===== src/rtl/bus_arb_pkg.sv =====
// Shared types, default parameters and the round-robin pick function
// used by the tristate bus arbiter.
package bus_arb_pkg;

    typedef enum logic [1:0] {
        ST_IDLE  = 2'd0,
        ST_GRANT = 2'd1,
        ST_TURN  = 2'd2
    } state_t;

    localparam int N_DEF          = 4;
    localparam int TURNAROUND_DEF = 1;
    localparam int MAX_HOLD_DEF   = 8;
    localparam int N_MAX          = 8;

    // First set bit of req searching upward from last+1, wrapping modulo n.
    function automatic logic [N_MAX-1:0] rr_pick(input logic [N_MAX-1:0] req,
                                                 input logic [2:0]       last,
                                                 input int               n);
        logic [N_MAX-1:0] g;
        int               idx;
        g = '0;
        for (int k = 1; k <= N_MAX; k++) begin
            idx = (int'(last) + k) % n;
            if (k <= n && g == '0 && req[idx[2:0]])
                g[idx[2:0]] = 1'b1;
        end
        return g;
    endfunction

endpackage


===== src/rtl/rr_priority_pick.sv =====
// Combinational round-robin selector: one-hot grant, its index, and
// whether any request is present.
module rr_priority_pick
    import bus_arb_pkg::*;
#(
    parameter int N = N_DEF
) (
    input  logic [N-1:0]         i_req,
    input  logic [$clog2(N)-1:0] i_last,
    output logic [N-1:0]         o_grant,
    output logic [$clog2(N)-1:0] o_idx,
    output logic                 o_any
);
    localparam int IW = $clog2(N);

    logic [N_MAX-1:0] w_req_ext;
    logic [N_MAX-1:0] w_grant_ext;

    genvar gi;
    generate
        for (gi = 0; gi < N_MAX; gi++) begin : g_ext
            if (gi < N) begin : g_used
                assign w_req_ext[gi] = i_req[gi];
            end else begin : g_pad
                assign w_req_ext[gi] = 1'b0;
            end
        end
    endgenerate

    assign w_grant_ext = rr_pick(w_req_ext, 3'(i_last), N);
    assign o_grant     = w_grant_ext[N-1:0];
    assign o_any       = |i_req;

    always_comb begin
        o_idx = '0;
        for (int k = 0; k < N; k++)
            if (o_grant[k]) o_idx = IW'(k);
    end

endmodule


===== src/rtl/tristate_bus_arbiter.sv =====
// Round-robin arbiter producing registered one-hot tristate enables, with
// mandatory all-off turnaround between owners and a per-owner hold limit.
module tristate_bus_arbiter
    import bus_arb_pkg::*;
#(
    parameter int N          = N_DEF,
    parameter int TURNAROUND = TURNAROUND_DEF,
    parameter int MAX_HOLD   = MAX_HOLD_DEF
) (
    input  logic                 clk,
    input  logic                 rst,
    input  logic [N-1:0]         req,
    output logic [N-1:0]         oe,
    output logic [$clog2(N)-1:0] owner,
    output logic                 busy,
    output logic                 turn
);
    localparam int IW = $clog2(N);
    localparam int HW = $clog2(MAX_HOLD + 1);
    localparam int TW = $clog2(TURNAROUND + 1);

    state_t         r_state;
    logic [N-1:0]   r_oe;
    logic [IW-1:0]  r_owner;
    logic [IW-1:0]  r_last;
    logic [HW-1:0]  r_hold;
    logic [TW-1:0]  r_tcnt;
    logic           r_busy;
    logic           r_turn;

    logic [N-1:0]   w_grant;
    logic [IW-1:0]  w_idx;
    logic           w_any;
    logic           w_others;
    logic           w_at_limit;

    rr_priority_pick #(.N(N)) u_pick (
        .i_req   (req),
        .i_last  (r_last),
        .o_grant (w_grant),
        .o_idx   (w_idx),
        .o_any   (w_any)
    );

    // r_oe is the owner's one-hot while granted, so masking it leaves the rivals.
    assign w_others   = |(req & ~r_oe);
    assign w_at_limit = (r_hold == HW'(MAX_HOLD));

    always_ff @(posedge clk or posedge rst) begin
        if (rst) begin
            r_state <= ST_IDLE;
            r_oe    <= '0;
            r_owner <= '0;
            r_last  <= IW'(N - 1);
            r_hold  <= '0;
            r_tcnt  <= '0;
            r_busy  <= 1'b0;
            r_turn  <= 1'b0;
        end else begin
            case (r_state)
                ST_IDLE: begin
                    if (w_any) begin
                        r_state <= ST_GRANT;
                        r_oe    <= w_grant;
                        r_owner <= w_idx;
                        r_last  <= w_idx;
                        r_hold  <= HW'(1);
                        r_busy  <= 1'b1;
                    end
                end
                ST_GRANT: begin
                    if (!req[r_owner] || (w_at_limit && w_others)) begin
                        r_state <= ST_TURN;
                        r_oe    <= '0;
                        r_busy  <= 1'b0;
                        r_turn  <= 1'b1;
                        r_tcnt  <= TW'(TURNAROUND);
                    end else if (!w_at_limit) begin
                        r_hold  <= r_hold + 1'b1;
                    end
                end
                ST_TURN: begin
                    // Only the request vector at the expiry edge is arbitrated.
                    if (r_tcnt == TW'(1)) begin
                        r_turn <= 1'b0;
                        if (w_any) begin
                            r_state <= ST_GRANT;
                            r_oe    <= w_grant;
                            r_owner <= w_idx;
                            r_last  <= w_idx;
                            r_hold  <= HW'(1);
                            r_busy  <= 1'b1;
                        end else begin
                            r_state <= ST_IDLE;
                        end
                    end else begin
                        r_tcnt <= r_tcnt - 1'b1;
                    end
                end
                default: begin
                    r_state <= ST_IDLE;
                    r_oe    <= '0;
                    r_busy  <= 1'b0;
                    r_turn  <= 1'b0;
                end
            endcase
        end
    end

    assign oe    = r_oe;
    assign owner = r_owner;
    assign busy  = r_busy;
    assign turn  = r_turn;

endmodule


===== config.mk =====
export PLATFORM = ihp-sg13g2
export DESIGN_NAME = tristate_bus_arbiter
export DESIGN_NICKNAME = d
export VERILOG_FILES = /design/src/rtl/bus_arb_pkg.sv /design/src/rtl/rr_priority_pick.sv /design/src/rtl/tristate_bus_arbiter.sv
export SDC_FILE = /design/constraint.sdc
export NUM_CORES = 1
export LEC_CHECK = 0
export ABC_AREA = 0
export BUFFER_PORTS_ARGS = -buffer_cell sg13g2_buf_2
export CAP_MARGIN = 30
export CORE_MARGIN = 20
export CORE_UTILIZATION = 35
export DETAILED_ROUTE_END_ITERATION = 10
export GPL_ROUTABILITY_DRIVEN = 0
export SYNTH_ARGS = -nofsm -noshare
export SYNTH_HDL_FRONTEND = slang
export SYNTH_SLANG_ARGS = --single-unit

===== constraint.sdc =====
create_clock -name clk -period 1.1 [get_ports clk]
set_input_delay 0.11 -clock clk [delete_from_list [all_inputs] [get_ports clk]]
set_output_delay 0.11 -clock clk [all_outputs]
set_load 0.01 [all_outputs]

==> After elaboration in Yosys (flattened, before gate mapping) <==
Index checks and enable logic that the tools add are counted.
{ "classes": {"addsub": 6, "n_lt_le_gt_ge": 9, "n_eq_ne": 8, "n_mux": 54, "n_bitwise": 10, "n_reduce_logical": 29} }
{ "ops": {"columns": ["cell", "n"], "rows": [
  ["$mux 4", 8],
  ["$logic_not 8->1", 3],
  ["$mux 8", 3],
  ["$pmux 4 s3", 2],
  ["$mux 2", 9],
  ["$mux 1", 17],
  ["$lt 3x4->1 const B", 4],
  ["$or 8x8->8", 2],
  ["$bmux 1 s3", 4],
  ["$demux 1 s3", 4],
  ["$ge 3x1->1 const B", 4],
  ["$logic_and 1x1->1", 8],
  ["$ne 2x2->1 const B", 4],
  ["$pmux 2 s2", 2],
  ["$reduce_or 2->1", 4],
  ["$reduce_or 4->1", 2],
  ["$pmux 1 s3", 2],
  ["$pmux 2 s3", 1],
  ["$reduce_and 2->1", 3],
  ["$reduce_and 3->1", 2],
  ["$add 2x1->2 const B", 2],
  ["$add 2x2->2 const B", 2],
  ["$add 4x1->4 const B", 1],
  ["$and 1x1->1 const A", 4],
  ["18 further kinds", 19]
]} }
{ "totals": {"regBits": 17, "input_bits": 6, "output_inout_bits": 8, "wordCells": 124} }

==> Depth between registers and ports, before layout <==
Gate-level depths: netlist of run 1.
{ "logic_depth": {"depth_word": 23, "mapped_depth": 7, "depth_no_buf": 5} }

==> Modules after synthesis <==
Synthesis of run 1 repeated with hierarchy kept, for this count alone.
{ "hier_totals": {"cells_unflattened": 120, "area_unflattened_um2": 1888.7} }
{ "by_module_without_submodules": {"columns": ["mod", "instances", "cells_per_inst", "area_per_inst_um2", "seq_area_each_um2"], "rows": [
  ["tristate_bus_arbiter", 1, 90, 1605.7, 832.8],
  ["rr_priority_pick", 1, 30, 283.0, 0.0]
]} }

==> Least setup slack after synthesis of run 1 <==
No wires, ideal clock.
{ "synth_timing": {"path_kind": "reg-to-reg", "start": "register r_state[0]", "end": "register r_tcnt", "setup_ns": 0.119, "arrival_ns": 0.847, "required_time_ns": 0.981, "path_slack_ns": 0.133, "path_stages_with_launch": 8, "path_buffers": 2, "period_less_slack_ns": 0.967, "cell_sequence": "dfrbpq_1 > buf_8 > nor2b_2 > nand3_1 > a22oi_1 > buf_4 > a21oi_1 > or2_1"} }
{ "synth_between": {"elab_chain_cells": 3, "elab_cells_between_ends": 6, "cone_classes": "eq/ne: 3; mux: 1; reduce/logical: 2"} }
{ "synth_lines": {"columns": ["item", "line_no", "text"], "rows": [
  ["from (decl)", "tristate_bus_arbiter.sv:22", "state_t r_state;"],
  ["from (signal assigned)", "tristate_bus_arbiter.sv:51", "r_state <= ST_IDLE;"],
  ["from (signal assigned)", "tristate_bus_arbiter.sv:63", "r_state <= ST_GRANT;"],
  ["from (signal assigned)", "tristate_bus_arbiter.sv:73", "r_state <= ST_TURN;"],
  ["$eq 2x1->1 / $eq 2x2->1 (equally long branches)", "tristate_bus_arbiter.sv:60", "case (r_state)"],
  ["$ne 2x2->1 (no line) / $reduce_bool 2->1 (equally long branches)", null, null],
  ["$reduce_and 2->1 (no line)", null, null],
  ["to (signal assigned)", "tristate_bus_arbiter.sv:77", "r_tcnt <= TW'(TURNAROUND);"],
  ["to (signal assigned)", "tristate_bus_arbiter.sv:97", "r_tcnt <= r_tcnt - 1'b1;"],
  ["to (decl)", "tristate_bus_arbiter.sv:27", "logic [TW-1:0] r_tcnt;"]
]} }
Parallel ways exist; a longest one is shown, timed or not.
A chain may end at the register's enable or synchronous reset.

==> Worst setup path in the final report of run 1 <==
{ "layout_timing": {"start": "register r_owner[1] (netlist: owner[1])", "end": "register r_busy (netlist: busy)"} }
{ "layout_between": {"elab_chain_cells": 6} }
{ "layout_lines": {"columns": ["item", "line_no", "text"], "rows": [
  ["from (decl)", "tristate_bus_arbiter.sv:24", "logic [IW-1:0] r_owner;"],
  ["from (signal assigned)", "tristate_bus_arbiter.sv:65", "r_owner <= w_idx;"],
  ["from (signal assigned)", "tristate_bus_arbiter.sv:89", "r_owner <= w_idx;"],
  ["$bmux 1 s2", "tristate_bus_arbiter.sv:72", "if (!req[r_owner] || (w_at_limit && w_others)) begin"],
  ["$mux 1 (implied by the code)", "tristate_bus_arbiter.sv:72", null],
  ["$logic_not 1->1", "tristate_bus_arbiter.sv:72", null],
  ["$logic_or 1x1->1", "tristate_bus_arbiter.sv:72", null],
  ["$ne 2x2->1 (no line)", null, null],
  ["$reduce_and 2->1 (no line)", null, null],
  ["to (signal assigned)", "tristate_bus_arbiter.sv:68", "r_busy <= 1'b1;"],
  ["to (signal assigned)", "tristate_bus_arbiter.sv:75", "r_busy <= 1'b0;"],
  ["to (signal assigned)", "tristate_bus_arbiter.sv:92", "r_busy <= 1'b1;"],
  ["to (decl)", "tristate_bus_arbiter.sv:28", "logic r_busy;"]
]} }
Every way passes these cells. The select of a mux whose other input is x is not followed.

==> flow_metrics.env, run 1 <==
export IMPL_status="completed"
export IMPL_yosys_area_top_type="dfrbpq_1"
export IMPL_rows=18
export IMPL_fin_nets=141
export IMPL_grt_overflow=0
export IMPL_r2r_end="busy$_DFFE_PP0P_"
export IMPL_cp_arrival_ps=1070
export IMPL_drt_iter0_markers=42
export IMPL_fmax_ghz=0.992
export IMPL_path_class="register to register"
export IMPL_worstReg2RegStart="owner[1]$_DFFE_PP0P_"
export IMPL_cts_num_sinks=17
export IMPL_cts_tree="done"
export IMPL_end_kind="register"
export IMPL_yosysMostFrequentCell="dfrbpq_1"
export IMPL_slew_headroom_pct=92.0
export IMPL_core_region_area_sq_mm=0.00483
export IMPL_slowest_delay_ps=210
export IMPL_grt_use_total_pct=3.71
export IMPL_crit_cells=6
export IMPL_finalSetupViolCount=0
export IMPL_dieArea_sq_mm=0.0124
export IMPL_dp_cells=128
export IMPL_cts_root_buf="buf_4"
export IMPL_tightest_slew_ps=201
export IMPL_holdPathStages=4
export IMPL_ctsHoldBuffers=0
export IMPL_initial_core_util_pct=36.9
export IMPL_internal_power_mw=1.72
export IMPL_cts_clk_slew_worst_paths_ps=40
export IMPL_crit_chain="mux2_1, nand3_1, a22oi_1, buf_2, nand2b_1, a22oi_1"
export IMPL_dp_hpwl_mm=2.27
export IMPL_synth_cell_types=28
export IMPL_dr_pass1_iters=4
export IMPL_clk_latency_ps=180
export IMPL_ant_nets=0
export IMPL_syn_num_nets=116
export IMPL_switching_share_pct=28.2
export IMPL_fin_util_pct=41.0
export IMPL_synth_top_flop_cell="dfrbpq_1"
export IMPL_crit_path_start_kind="register"
export IMPL_yosysSeqAreaShare_pct=46.7
export IMPL_regArea_sq_um=833
export IMPL_power_density_mw_per_mm2=1210
export IMPL_power_leakage_nw=186
export IMPL_die_h_um=111
export IMPL_cp_slowest_cell="dfrbpq_1"
export IMPL_multi_input_area_sq_um=820
export IMPL_final_hold_viol_count=0
export IMPL_remaining_drc_errors=0
export IMPL_drv_fanout=0
export IMPL_area_growth_pct=11.1
export IMPL_synth_top_cell_area_share_pct=46.7
export IMPL_port_buffers=13
export IMPL_syn_inst=110
export IMPL_avgViaCountPerCell=6.03
export IMPL_grt_pass1_vias=854
export IMPL_syn_area_per_cell_sq_um=16.2
export IMPL_ys_top_cells_by_area="dfrbpq_1 (47%), o21ai_1 (7.6%), mux2_1 (4.1%), buf_8 (4.0%), nand2b_1 (3.6%)"
export IMPL_grt_max_degree=9
export IMPL_r2r_slack_ps=90
export IMPL_min_from="req[0]"
export IMPL_maxCapViolCount=0
export IMPL_n_tap_cell=0
export IMPL_cp_max_fo=8
export IMPL_cpMostUsedCell="a22oi_1"
export IMPL_p_comb_share_pct=31.4
export IMPL_synth_area_sq_mm=0.00179
export IMPL_ys_top_cells_by_count="dfrbpq_1 (17), o21ai_1 (15), inv_1 (9), nand2b_1 (7), nor2b_1 (7)"
export IMPL_hold_path_class="input pin to register"
export IMPL_antenna_cells=0
export IMPL_fin_hold_ws_ps=260
export IMPL_grt_pass1_wl_mm=5.02
export IMPL_required_ps=1160
export IMPL_post_route_period_util_pct=91.7
export IMPL_num_fill_cells=307
export IMPL_hold_path_endpoint="oe[0]$_DFFE_PP0P_"
export IMPL_pin_count=14
export IMPL_cts_max_level=2
export IMPL_finalClockSkew_ps=1.85
export IMPL_cts_buffers=5
export IMPL_seq_power_share_pct=55.6
export IMPL_routed_wl_mm=3.00
export IMPL_rr_worst_depth=6
export IMPL_worst_path_buf_inv=1
export IMPL_ir_worst_vdd_uv=10300
export IMPL_antenna_found_initial=0
export IMPL_num_vias=820
export IMPL_cp_top_family="flip-flops"
export IMPL_clkPwrFrac_pct=13.1
export IMPL_clk_path_buf_depth=2
export IMPL_stdcell_count=136
export IMPL_drive_above_1_share_pct=18.4
export IMPL_yosys_warnings=1
export IMPL_finalSetupTns_ps=0
export IMPL_min_period_ps=1010
export IMPL_slew_violations=0
export IMPL_net_switching_power_mw=0.675
export IMPL_die_w_um=111
export IMPL_grt_setup_unrepaired="no"
export IMPL_synth_seq_cells=17
export IMPL_avgRoutedWirePerCell_um=22.1
registers in the layout (all words and copies together) (netlist names):
| signal | count |
|---|---|
| busy | 1 |
| r_state | 2 |
| owner | 2 |
| turn | 1 |
| r_last | 2 |
| r_hold | 4 |
| r_tcnt | 1 |
| oe | 4 |
stage by stage:
stage          area, sq um  power [mW]  setup WS (ps)
2_1_floorplan         1790        1.91            133
3_3_place_gp          1880        2.06            114
3_5_place_dp          1880        2.08           88.7
4_1_cts               1970        2.41           79.1
5_1_grt               1980        2.56           13.1
6_report              1980        2.40           91.8
power by group through the flow:
stage | Combinational (mW) | Clock (mW) | Sequential (mW)
after floorplan | 0.601 | 0 | 1.31
after global placement | 0.738 | 0 | 1.33
after detailed placement | 0.747 | 0 | 1.34
after CTS | 0.758 | 0.324 | 1.33
after global routing | 0.845 | 0.354 | 1.36
final | 0.752 | 0.313 | 1.33
repair_timing:
item | CTS | global route
setup buffers | 0 | 0
gates resized for setup | 0 | 1
setup endpoints to repair | 0 | 3
endpoints found under the hold margin | 0 | 0
layout make-up:
class | count | share of cell area (%)
Inverter | 9 | 2.47
Sequential cell | 17 | 42.0
Multi-Input combinational cell | 79 | 41.4
Timing Repair Buffer | 23 | 9.70
Clock buffer | 5 | 3.66
Clock inverter | 3 | 0.823
worst max path at each step:
| stage | from | endpoint | slack, ps |
|---|---|---|---|
| final | owner[1]$_DFFE_PP0P_ | busy$_DFFE_PP0P_ | 90 |
| after global routing | r_state[0]$_DFFE_PP0P_ | oe[1]$_DFFE_PP0P_ | 10 |
| after floorplan | r_state[0]$_DFFE_PP0P_ | r_tcnt$_DFFE_PP0P_ | 130 |
| after CTS | owner[1]$_DFFE_PP0P_ | r_hold[3]$_DFFE_PP0P_ | 80 |
| after global placement | owner[1]$_DFFE_PP0P_ | r_hold[3]$_DFFE_PP0P_ | 110 |
| after detailed placement | owner[1]$_DFFE_PP0P_ | r_hold[3]$_DFFE_PP0P_ | 90 |
worst register-to-register path, stage by stage (launching register included):
cell and delay (ps):
dfrbpq_1 210, mux2_1 140, nand3_1 100, a22oi_1 130, buf_2 150, nand2b_1 90, a22oi_1 60
cells by family (layout without fill, tap and decap cells):
kind of cell / Yosys count / in the layout / share of synthesized area [%]
multiplexers: 4 / 4 / 4.07
buffers and inverters: 14 / 40 / 8.03
AO/OA/AOI/OAI: 32 / 32 / 18.3
AND/OR/NAND/NOR: 43 / 43 / 23.0
flip-flops: 17 / 17 / 46.7
cells in the final DEF (no fill, tap or decap):
master     n
dfrbpq_1  17
o21ai_1   15
buf_2     14
inv_1     12
buf_1      9
nor2b_1    7
nand2b_1   7
nand2_1    6
a21oi_1    6
a22oi_1    5
buf_4      5
nor2_1     4
mux2_1     4
nand3_1    3
nor3_1     3
a21o_1     3
and2_1     3
nor4_2     2
nand4_1    2
a221oi_1   2
a21oi_2    1
nor2b_2    1
nand2b_2   1
nand2_2    1
nand3b_1   1
or2_1      1
and4_1     1
per-layer routing:
| metal | routed length, um | global-route usage (%) | part of all wire (%) |
|---|---|---|---|
| Metal2 | 1620 | 9.39 | 54 |
| Metal5 | 0 | 0 | 0 |
| Metal4 | 52 | 0 | 1.7 |
| Metal3 | 1320 | 5.90 | 44 |
Note: power is estimated with default switching activity, not from simulation.
==> run 2: changes to the inputs <==
--- a/config.mk
+++ b/config.mk
@@ -7,4 +7,5 @@
 export LEC_CHECK = 0
 export ABC_AREA = 0
+export ABC_CLOCK_PERIOD_IN_PS = 1030
 export BUFFER_PORTS_ARGS = -buffer_cell sg13g2_buf_2
 export CAP_MARGIN = 30
==> constraint.sdc (replaced) <==
create_clock -name clk -period 1.03 [get_ports clk]
set_input_delay 0.0515 -clock clk [delete_from_list [all_inputs] [get_ports clk]]
set_output_delay 0.0515 -clock clk [all_outputs]
set_load 0.01 [all_outputs]
==> run 2 against run 1 <==
Effect of this change:
- die area unchanged
- sequential cell count unchanged
- critical endpoint is now r_hold[2]$_DFFE_PP0P_
- sequential power grew 3%
- power is 11% higher
- clock power up 12%
- global-route usage is 0.29 points higher
- maximum frequency up 1.8%
==> flow_metrics.env, run 2 (synthesis gave the netlist of run 1 again) <==
export IMPL_grt_overflow=0
export IMPL_place_area_sq_mm=0.00194
export IMPL_power_leakage_nw=178
export IMPL_dr_pass1_iters=4
export IMPL_ant_nets=0
export IMPL_post_route_period_util_pct=96.2
export IMPL_antenna_found_initial=0
export IMPL_min_period_ps=990
export IMPL_rows=18
export IMPL_design_area_sq_mm=0.00207
export IMPL_grt_use_total_pct=4.00
export IMPL_core_region_area_sq_mm=0.00483
export IMPL_cp_arrival_ps=1060
export IMPL_final_hold_viol_count=0
export IMPL_ctsHoldBuffers=0
export IMPL_path_class="register to register"
export IMPL_ir_worst_vdd_uv=6980
export IMPL_initial_core_util_pct=36.9
export IMPL_cts_root_buf="buf_4"
export IMPL_cts_buffers=5
export IMPL_port_buffers=13
export IMPL_slew_headroom_pct=90.8
export IMPL_drt_iter0_markers=82
export IMPL_cts_tree="done"
export IMPL_area_growth_pct=16.2
export IMPL_r2r_slack_ps=40
export IMPL_crit_path_start_kind="register"
export IMPL_cts_clk_slew_worst_paths_ps=40
export IMPL_finalClockSkew_ps=3.48
export IMPL_mostFrequentLayoutCell="buf_1"
export IMPL_slew_violations=0
export IMPL_hold_path_class="input pin to async pin"
export IMPL_grt_max_degree=9
export IMPL_grt_pass1_wl_mm=5.40
export IMPL_die_h_um=111
export IMPL_avgViaCountPerCell=5.88
export IMPL_n_tap_cell=0
export IMPL_grt_setup_unrepaired="yes"
export IMPL_fin_nets=152
export IMPL_pin_count=14
export IMPL_finalSetupViolCount=0
export IMPL_dp_hpwl_mm=2.51
export IMPL_cts_num_sinks=17
export IMPL_clk_latency_ps=190
export IMPL_status="completed"
export IMPL_clk_path_buf_depth=2
export IMPL_die_w_um=111
export IMPL_power_mw=2.67
export IMPL_antenna_cells=0
export IMPL_power_density_mw_per_mm2=1290
export IMPL_cts_max_level=2
export IMPL_maxCapViolCount=0
export IMPL_required_ps=1100
export IMPL_remaining_drc_errors=0
export IMPL_avgRoutedWirePerCell_um=22.4
export IMPL_pre_cts_ws_ps=-2.98
export IMPL_drive_above_1_share_pct=19.0
export IMPL_cp_max_fo=4
export IMPL_final_cell_mix="buf_1 (19), o21ai_1 (15), dfrbpq_1 (15)"
export IMPL_num_vias=865
export IMPL_grt_pass1_vias=940
export IMPL_fin_hold_ws_ps=90.6
export IMPL_end_kind="register"
export IMPL_tightest_slew_ps=231
export IMPL_dieArea_sq_mm=0.0124
export IMPL_setup_slack_ps=39.6
export IMPL_drv_fanout=0
export IMPL_fmax_ghz=1.01
export IMPL_routed_wl_mm=3.29
==> run 2: final cells by class <==
class	count	area, sq um
Clock buffer	5	72.6
Clock inverter	3	16.3
Fill cell	321	2760
Inverter	9	49.0
Multi-Input combinational cell	79	820
Sequential cell	17	836
Timing Repair Buffer	34	279
==> run 2: path summary, 6_finish.rpt <==
path                                       from  cells after the start               endpoint
setup reg to reg           owner[1]$_DFFE_PP0P_                      6  r_hold[2]$_DFFE_PP0P_
min in group clk                         req[0]                      4      oe[0]$_DFFE_PP0P_
hold reg to reg                busy$_DFFE_PP0P_                      2       busy$_DFFE_PP0P_
max in group asynchronous                   rst                      3       turn$_DFFE_PP0P_
hold / removal                              rst                      2      oe[1]$_DFFE_PP0P_
setup / recovery           owner[1]$_DFFE_PP0P_                      6  r_hold[2]$_DFFE_PP0P_
==> run 2: routing by layer <==
| layer | global-route usage (%) | up-vias | wire [um] |
|---|---|---|---|
| Metal5 | 0 | - | 0 |
| Metal4 | 0 | 0 | 24 |
| Metal3 | 6.69 | 8 | 1510 |
| Metal2 | 9.71 | 386 | 1750 |
| Metal1 | - | 471 | - |
==> run 2: timing repair <==
action,CTS,global route
setup buffers,0,3
setup endpoints to repair,4,10
pin swaps,0,3
resized for setup,1,4
==> run 2: worst max-delay path: stages (launching register included) <==
cell      delay (ps)
dfrbpq_2         200
mux2_1           140
nand3_1          110
buf_1            110
nand2_2           50
nand3_1          110
mux2_1           160
==> run 2: through the flow <==
stage | util [%] | setup TNS, ps | cells
final | 42.9 | 0 | 147
after global routing | 42.9 | -106 | 147
after CTS | 42.2 | 0 | 144
after detailed placement | 40.2 | -2.98 | 136
after global placement | 40.2 | 0 | 136
after floorplan | - | 0 | 110
==> run 2: power by group <==
| group | switching (mW) | internal, mW |
|---|---|---|
| registers | 0.117 | 1.26 |
| clock network | 0.162 | 0.187 |
| logic | 0.482 | 0.462 |
==> run 3: changes to the inputs <==
CTS_BUF_LIST = sg13g2_buf_2   (was not set)
==> run 3 against run 2 <==
Effect of this change:
- cell count stayed put
- highest routed layer unchanged
- clock-buffer cell count did not move
- wire length down 0.61%
- register-to-register slack hardly changed
- critical path type unchanged
- power down 2.8%
- sequential power hardly changed
==> flow_metrics.env, run 3 (synthesis gave the netlist of run 1 again) <==
export IMPL_antenna_found_initial=0
export IMPL_path_class="register to register"
export IMPL_hold_path_class="input pin to async pin"
export IMPL_grt_pass1_vias=942
export IMPL_final_hold_viol_count=0
export IMPL_seq_power_share_pct=52.8
export IMPL_pin_count=14
export IMPL_cts_tree="done"
export IMPL_routed_wl_mm=3.27
export IMPL_rows=18
export IMPL_wl_metal3_mm=1.53
export IMPL_dr_pass1_iters=4
export IMPL_slew_violations=0
export IMPL_area_growth_pct=15.8
export IMPL_grt_pass1_wl_mm=5.41
export IMPL_clk_latency_ps=190
export IMPL_maxCapViolCount=0
export IMPL_ctsHoldBuffers=0
export IMPL_initial_core_util_pct=36.9
export IMPL_grt_overflow=0
export IMPL_worst_path_buf_inv=1
export IMPL_drt_iter0_markers=54
export IMPL_cp_max_fo=4
export IMPL_die_h_um=111
export IMPL_cts_buffers=5
export IMPL_fin_nets=152
export IMPL_crit_chain="mux2_1, nand3_1, buf_2, nand2_2, nand3_1, mux2_1"
export IMPL_num_fill_cells=320
export IMPL_slowest_delay_ps=210
export IMPL_fmax_ghz=1.01
export IMPL_setup_slack_ps=36.7
export IMPL_wl_metal4_um=43
export IMPL_cp_top_family="multiplexers"
export IMPL_multi_input_area_sq_um=838
export IMPL_antenna_cells=0
export IMPL_power_leakage_nw=178
export IMPL_power_density_mw_per_mm2=1250
export IMPL_cts_num_sinks=17
export IMPL_switching_share_pct=29.4
export IMPL_cts_max_level=2
export IMPL_power_mw=2.59
export IMPL_status="completed"
export IMPL_dp_hpwl_mm=2.51
export IMPL_port_buffers=13
export IMPL_p_comb_share_pct=37.2
export IMPL_ir_worst_vdd_uv=7520
export IMPL_cp_slowest_cell="dfrbpq_2"
export IMPL_cp_arrival_ps=1070
export IMPL_final_cell_mix="buf_2 (20), buf_1 (18), o21ai_1 (15), dfrbpq_1 (15), inv_1 (12)"
export IMPL_ant_nets=0
export IMPL_avgViaCountPerCell=5.95
export IMPL_grt_use_total_pct=4.02
export IMPL_cts_root_buf="buf_2"
export IMPL_num_vias=874
export IMPL_core_region_area_sq_mm=0.00483
export IMPL_net_switching_power_mw=0.762
export IMPL_end_kind="register"
export IMPL_required_ps=1110
export IMPL_grt_setup_unrepaired="yes"
export IMPL_cts_clk_slew_worst_paths_ps=60
export IMPL_grt_max_degree=9
export IMPL_n_tap_cell=0
export IMPL_dieArea_sq_mm=0.0124
export IMPL_crit_path_start_kind="register"
export IMPL_mostFrequentLayoutCell="buf_2"
export IMPL_tightest_slew_ps=234
export IMPL_drive_above_1_share_pct=21.8
export IMPL_slew_headroom_pct=90.7
export IMPL_finalSetupViolCount=0
export IMPL_clk_path_buf_depth=2
export IMPL_min_period_ps=993
export IMPL_remaining_drc_errors=0
export IMPL_metal2Wirelength_mm=1.70
export IMPL_internal_power_mw=1.83
export IMPL_clkPwrFrac_pct=10.0
export IMPL_avgRoutedWirePerCell_um=22.2
export IMPL_fin_hold_ws_ps=84.1
export IMPL_pre_cts_ws_ps=-2.98
export IMPL_post_route_period_util_pct=96.4
export IMPL_finalClockSkew_ps=5.67
export IMPL_die_w_um=111
export IMPL_drv_fanout=0
export IMPL_regArea_sq_um=836
[run 3: final timing paths]
check	from	cells past startpoint	slack, ps	endpoint
worst max-delay path	owner[1]$_DFFE_PP0P_	6	40	r_hold[2]$_DFFE_PP0P_
min in group clk	req[0]	4	180	oe[0]$_DFFE_PP0P_
worst max register to register	owner[1]$_DFFE_PP0P_	6	40	r_hold[2]$_DFFE_PP0P_
max in group asynchronous	rst	3	640	turn$_DFFE_PP0P_
worst min register to register	busy$_DFFE_PP0P_	2	290	busy$_DFFE_PP0P_
worst min-delay path	rst	2	80	oe[1]$_DFFE_PP0P_
[run 3: what timing repair did]
action | CTS | global route
setup endpoints to repair | 5 | 10
pin swaps | 0 | 3
cloned | 0 | 0
setup buffers | 0 | 3
gates resized for setup | 1 | 8
[run 3: power groups by stage]
stage          combinational [mW]  clock (mW)  sequential (mW)
3_5_place_dp                0.906           0             1.38
5_1_grt                      1.07       0.302             1.40
2_1_floorplan               0.642           0             1.40
6_report                    0.965       0.259             1.37
4_1_cts                     0.917       0.269             1.37
3_3_place_gp                0.883           0             1.37
[run 3: metal layers]
| layer | share of wire [%] | track usage (%) |
|---|---|---|
| Metal5 | 0 | 0 |
| Metal4 | 1.3 | 0 |
| Metal3 | 47 | 6.78 |
| Metal2 | 52 | 9.67 |
[run 3: cell type report]
cell class / count / share of cell area, %
clock buffer: 5 / 2.19
multi-input combinational: 79 / 40.6
clock inverter: 3 / 0.790
inverter: 9 / 2.37
timing repair buffer: 34 / 13.6
sequential: 17 / 40.5
[run 3: stage by stage]
stage          TNS (ps)  instances  instance area [sq um]  utilization, %
6_report              0        147                   2070            42.8
5_1_grt            -141        147                   2070            42.8
4_1_cts               0        144                   2010            41.7
3_5_place_dp      -2.98        136                   1940            40.2
3_3_place_gp          0        136                   1940            40.2
2_1_floorplan         0        110                   1790               -
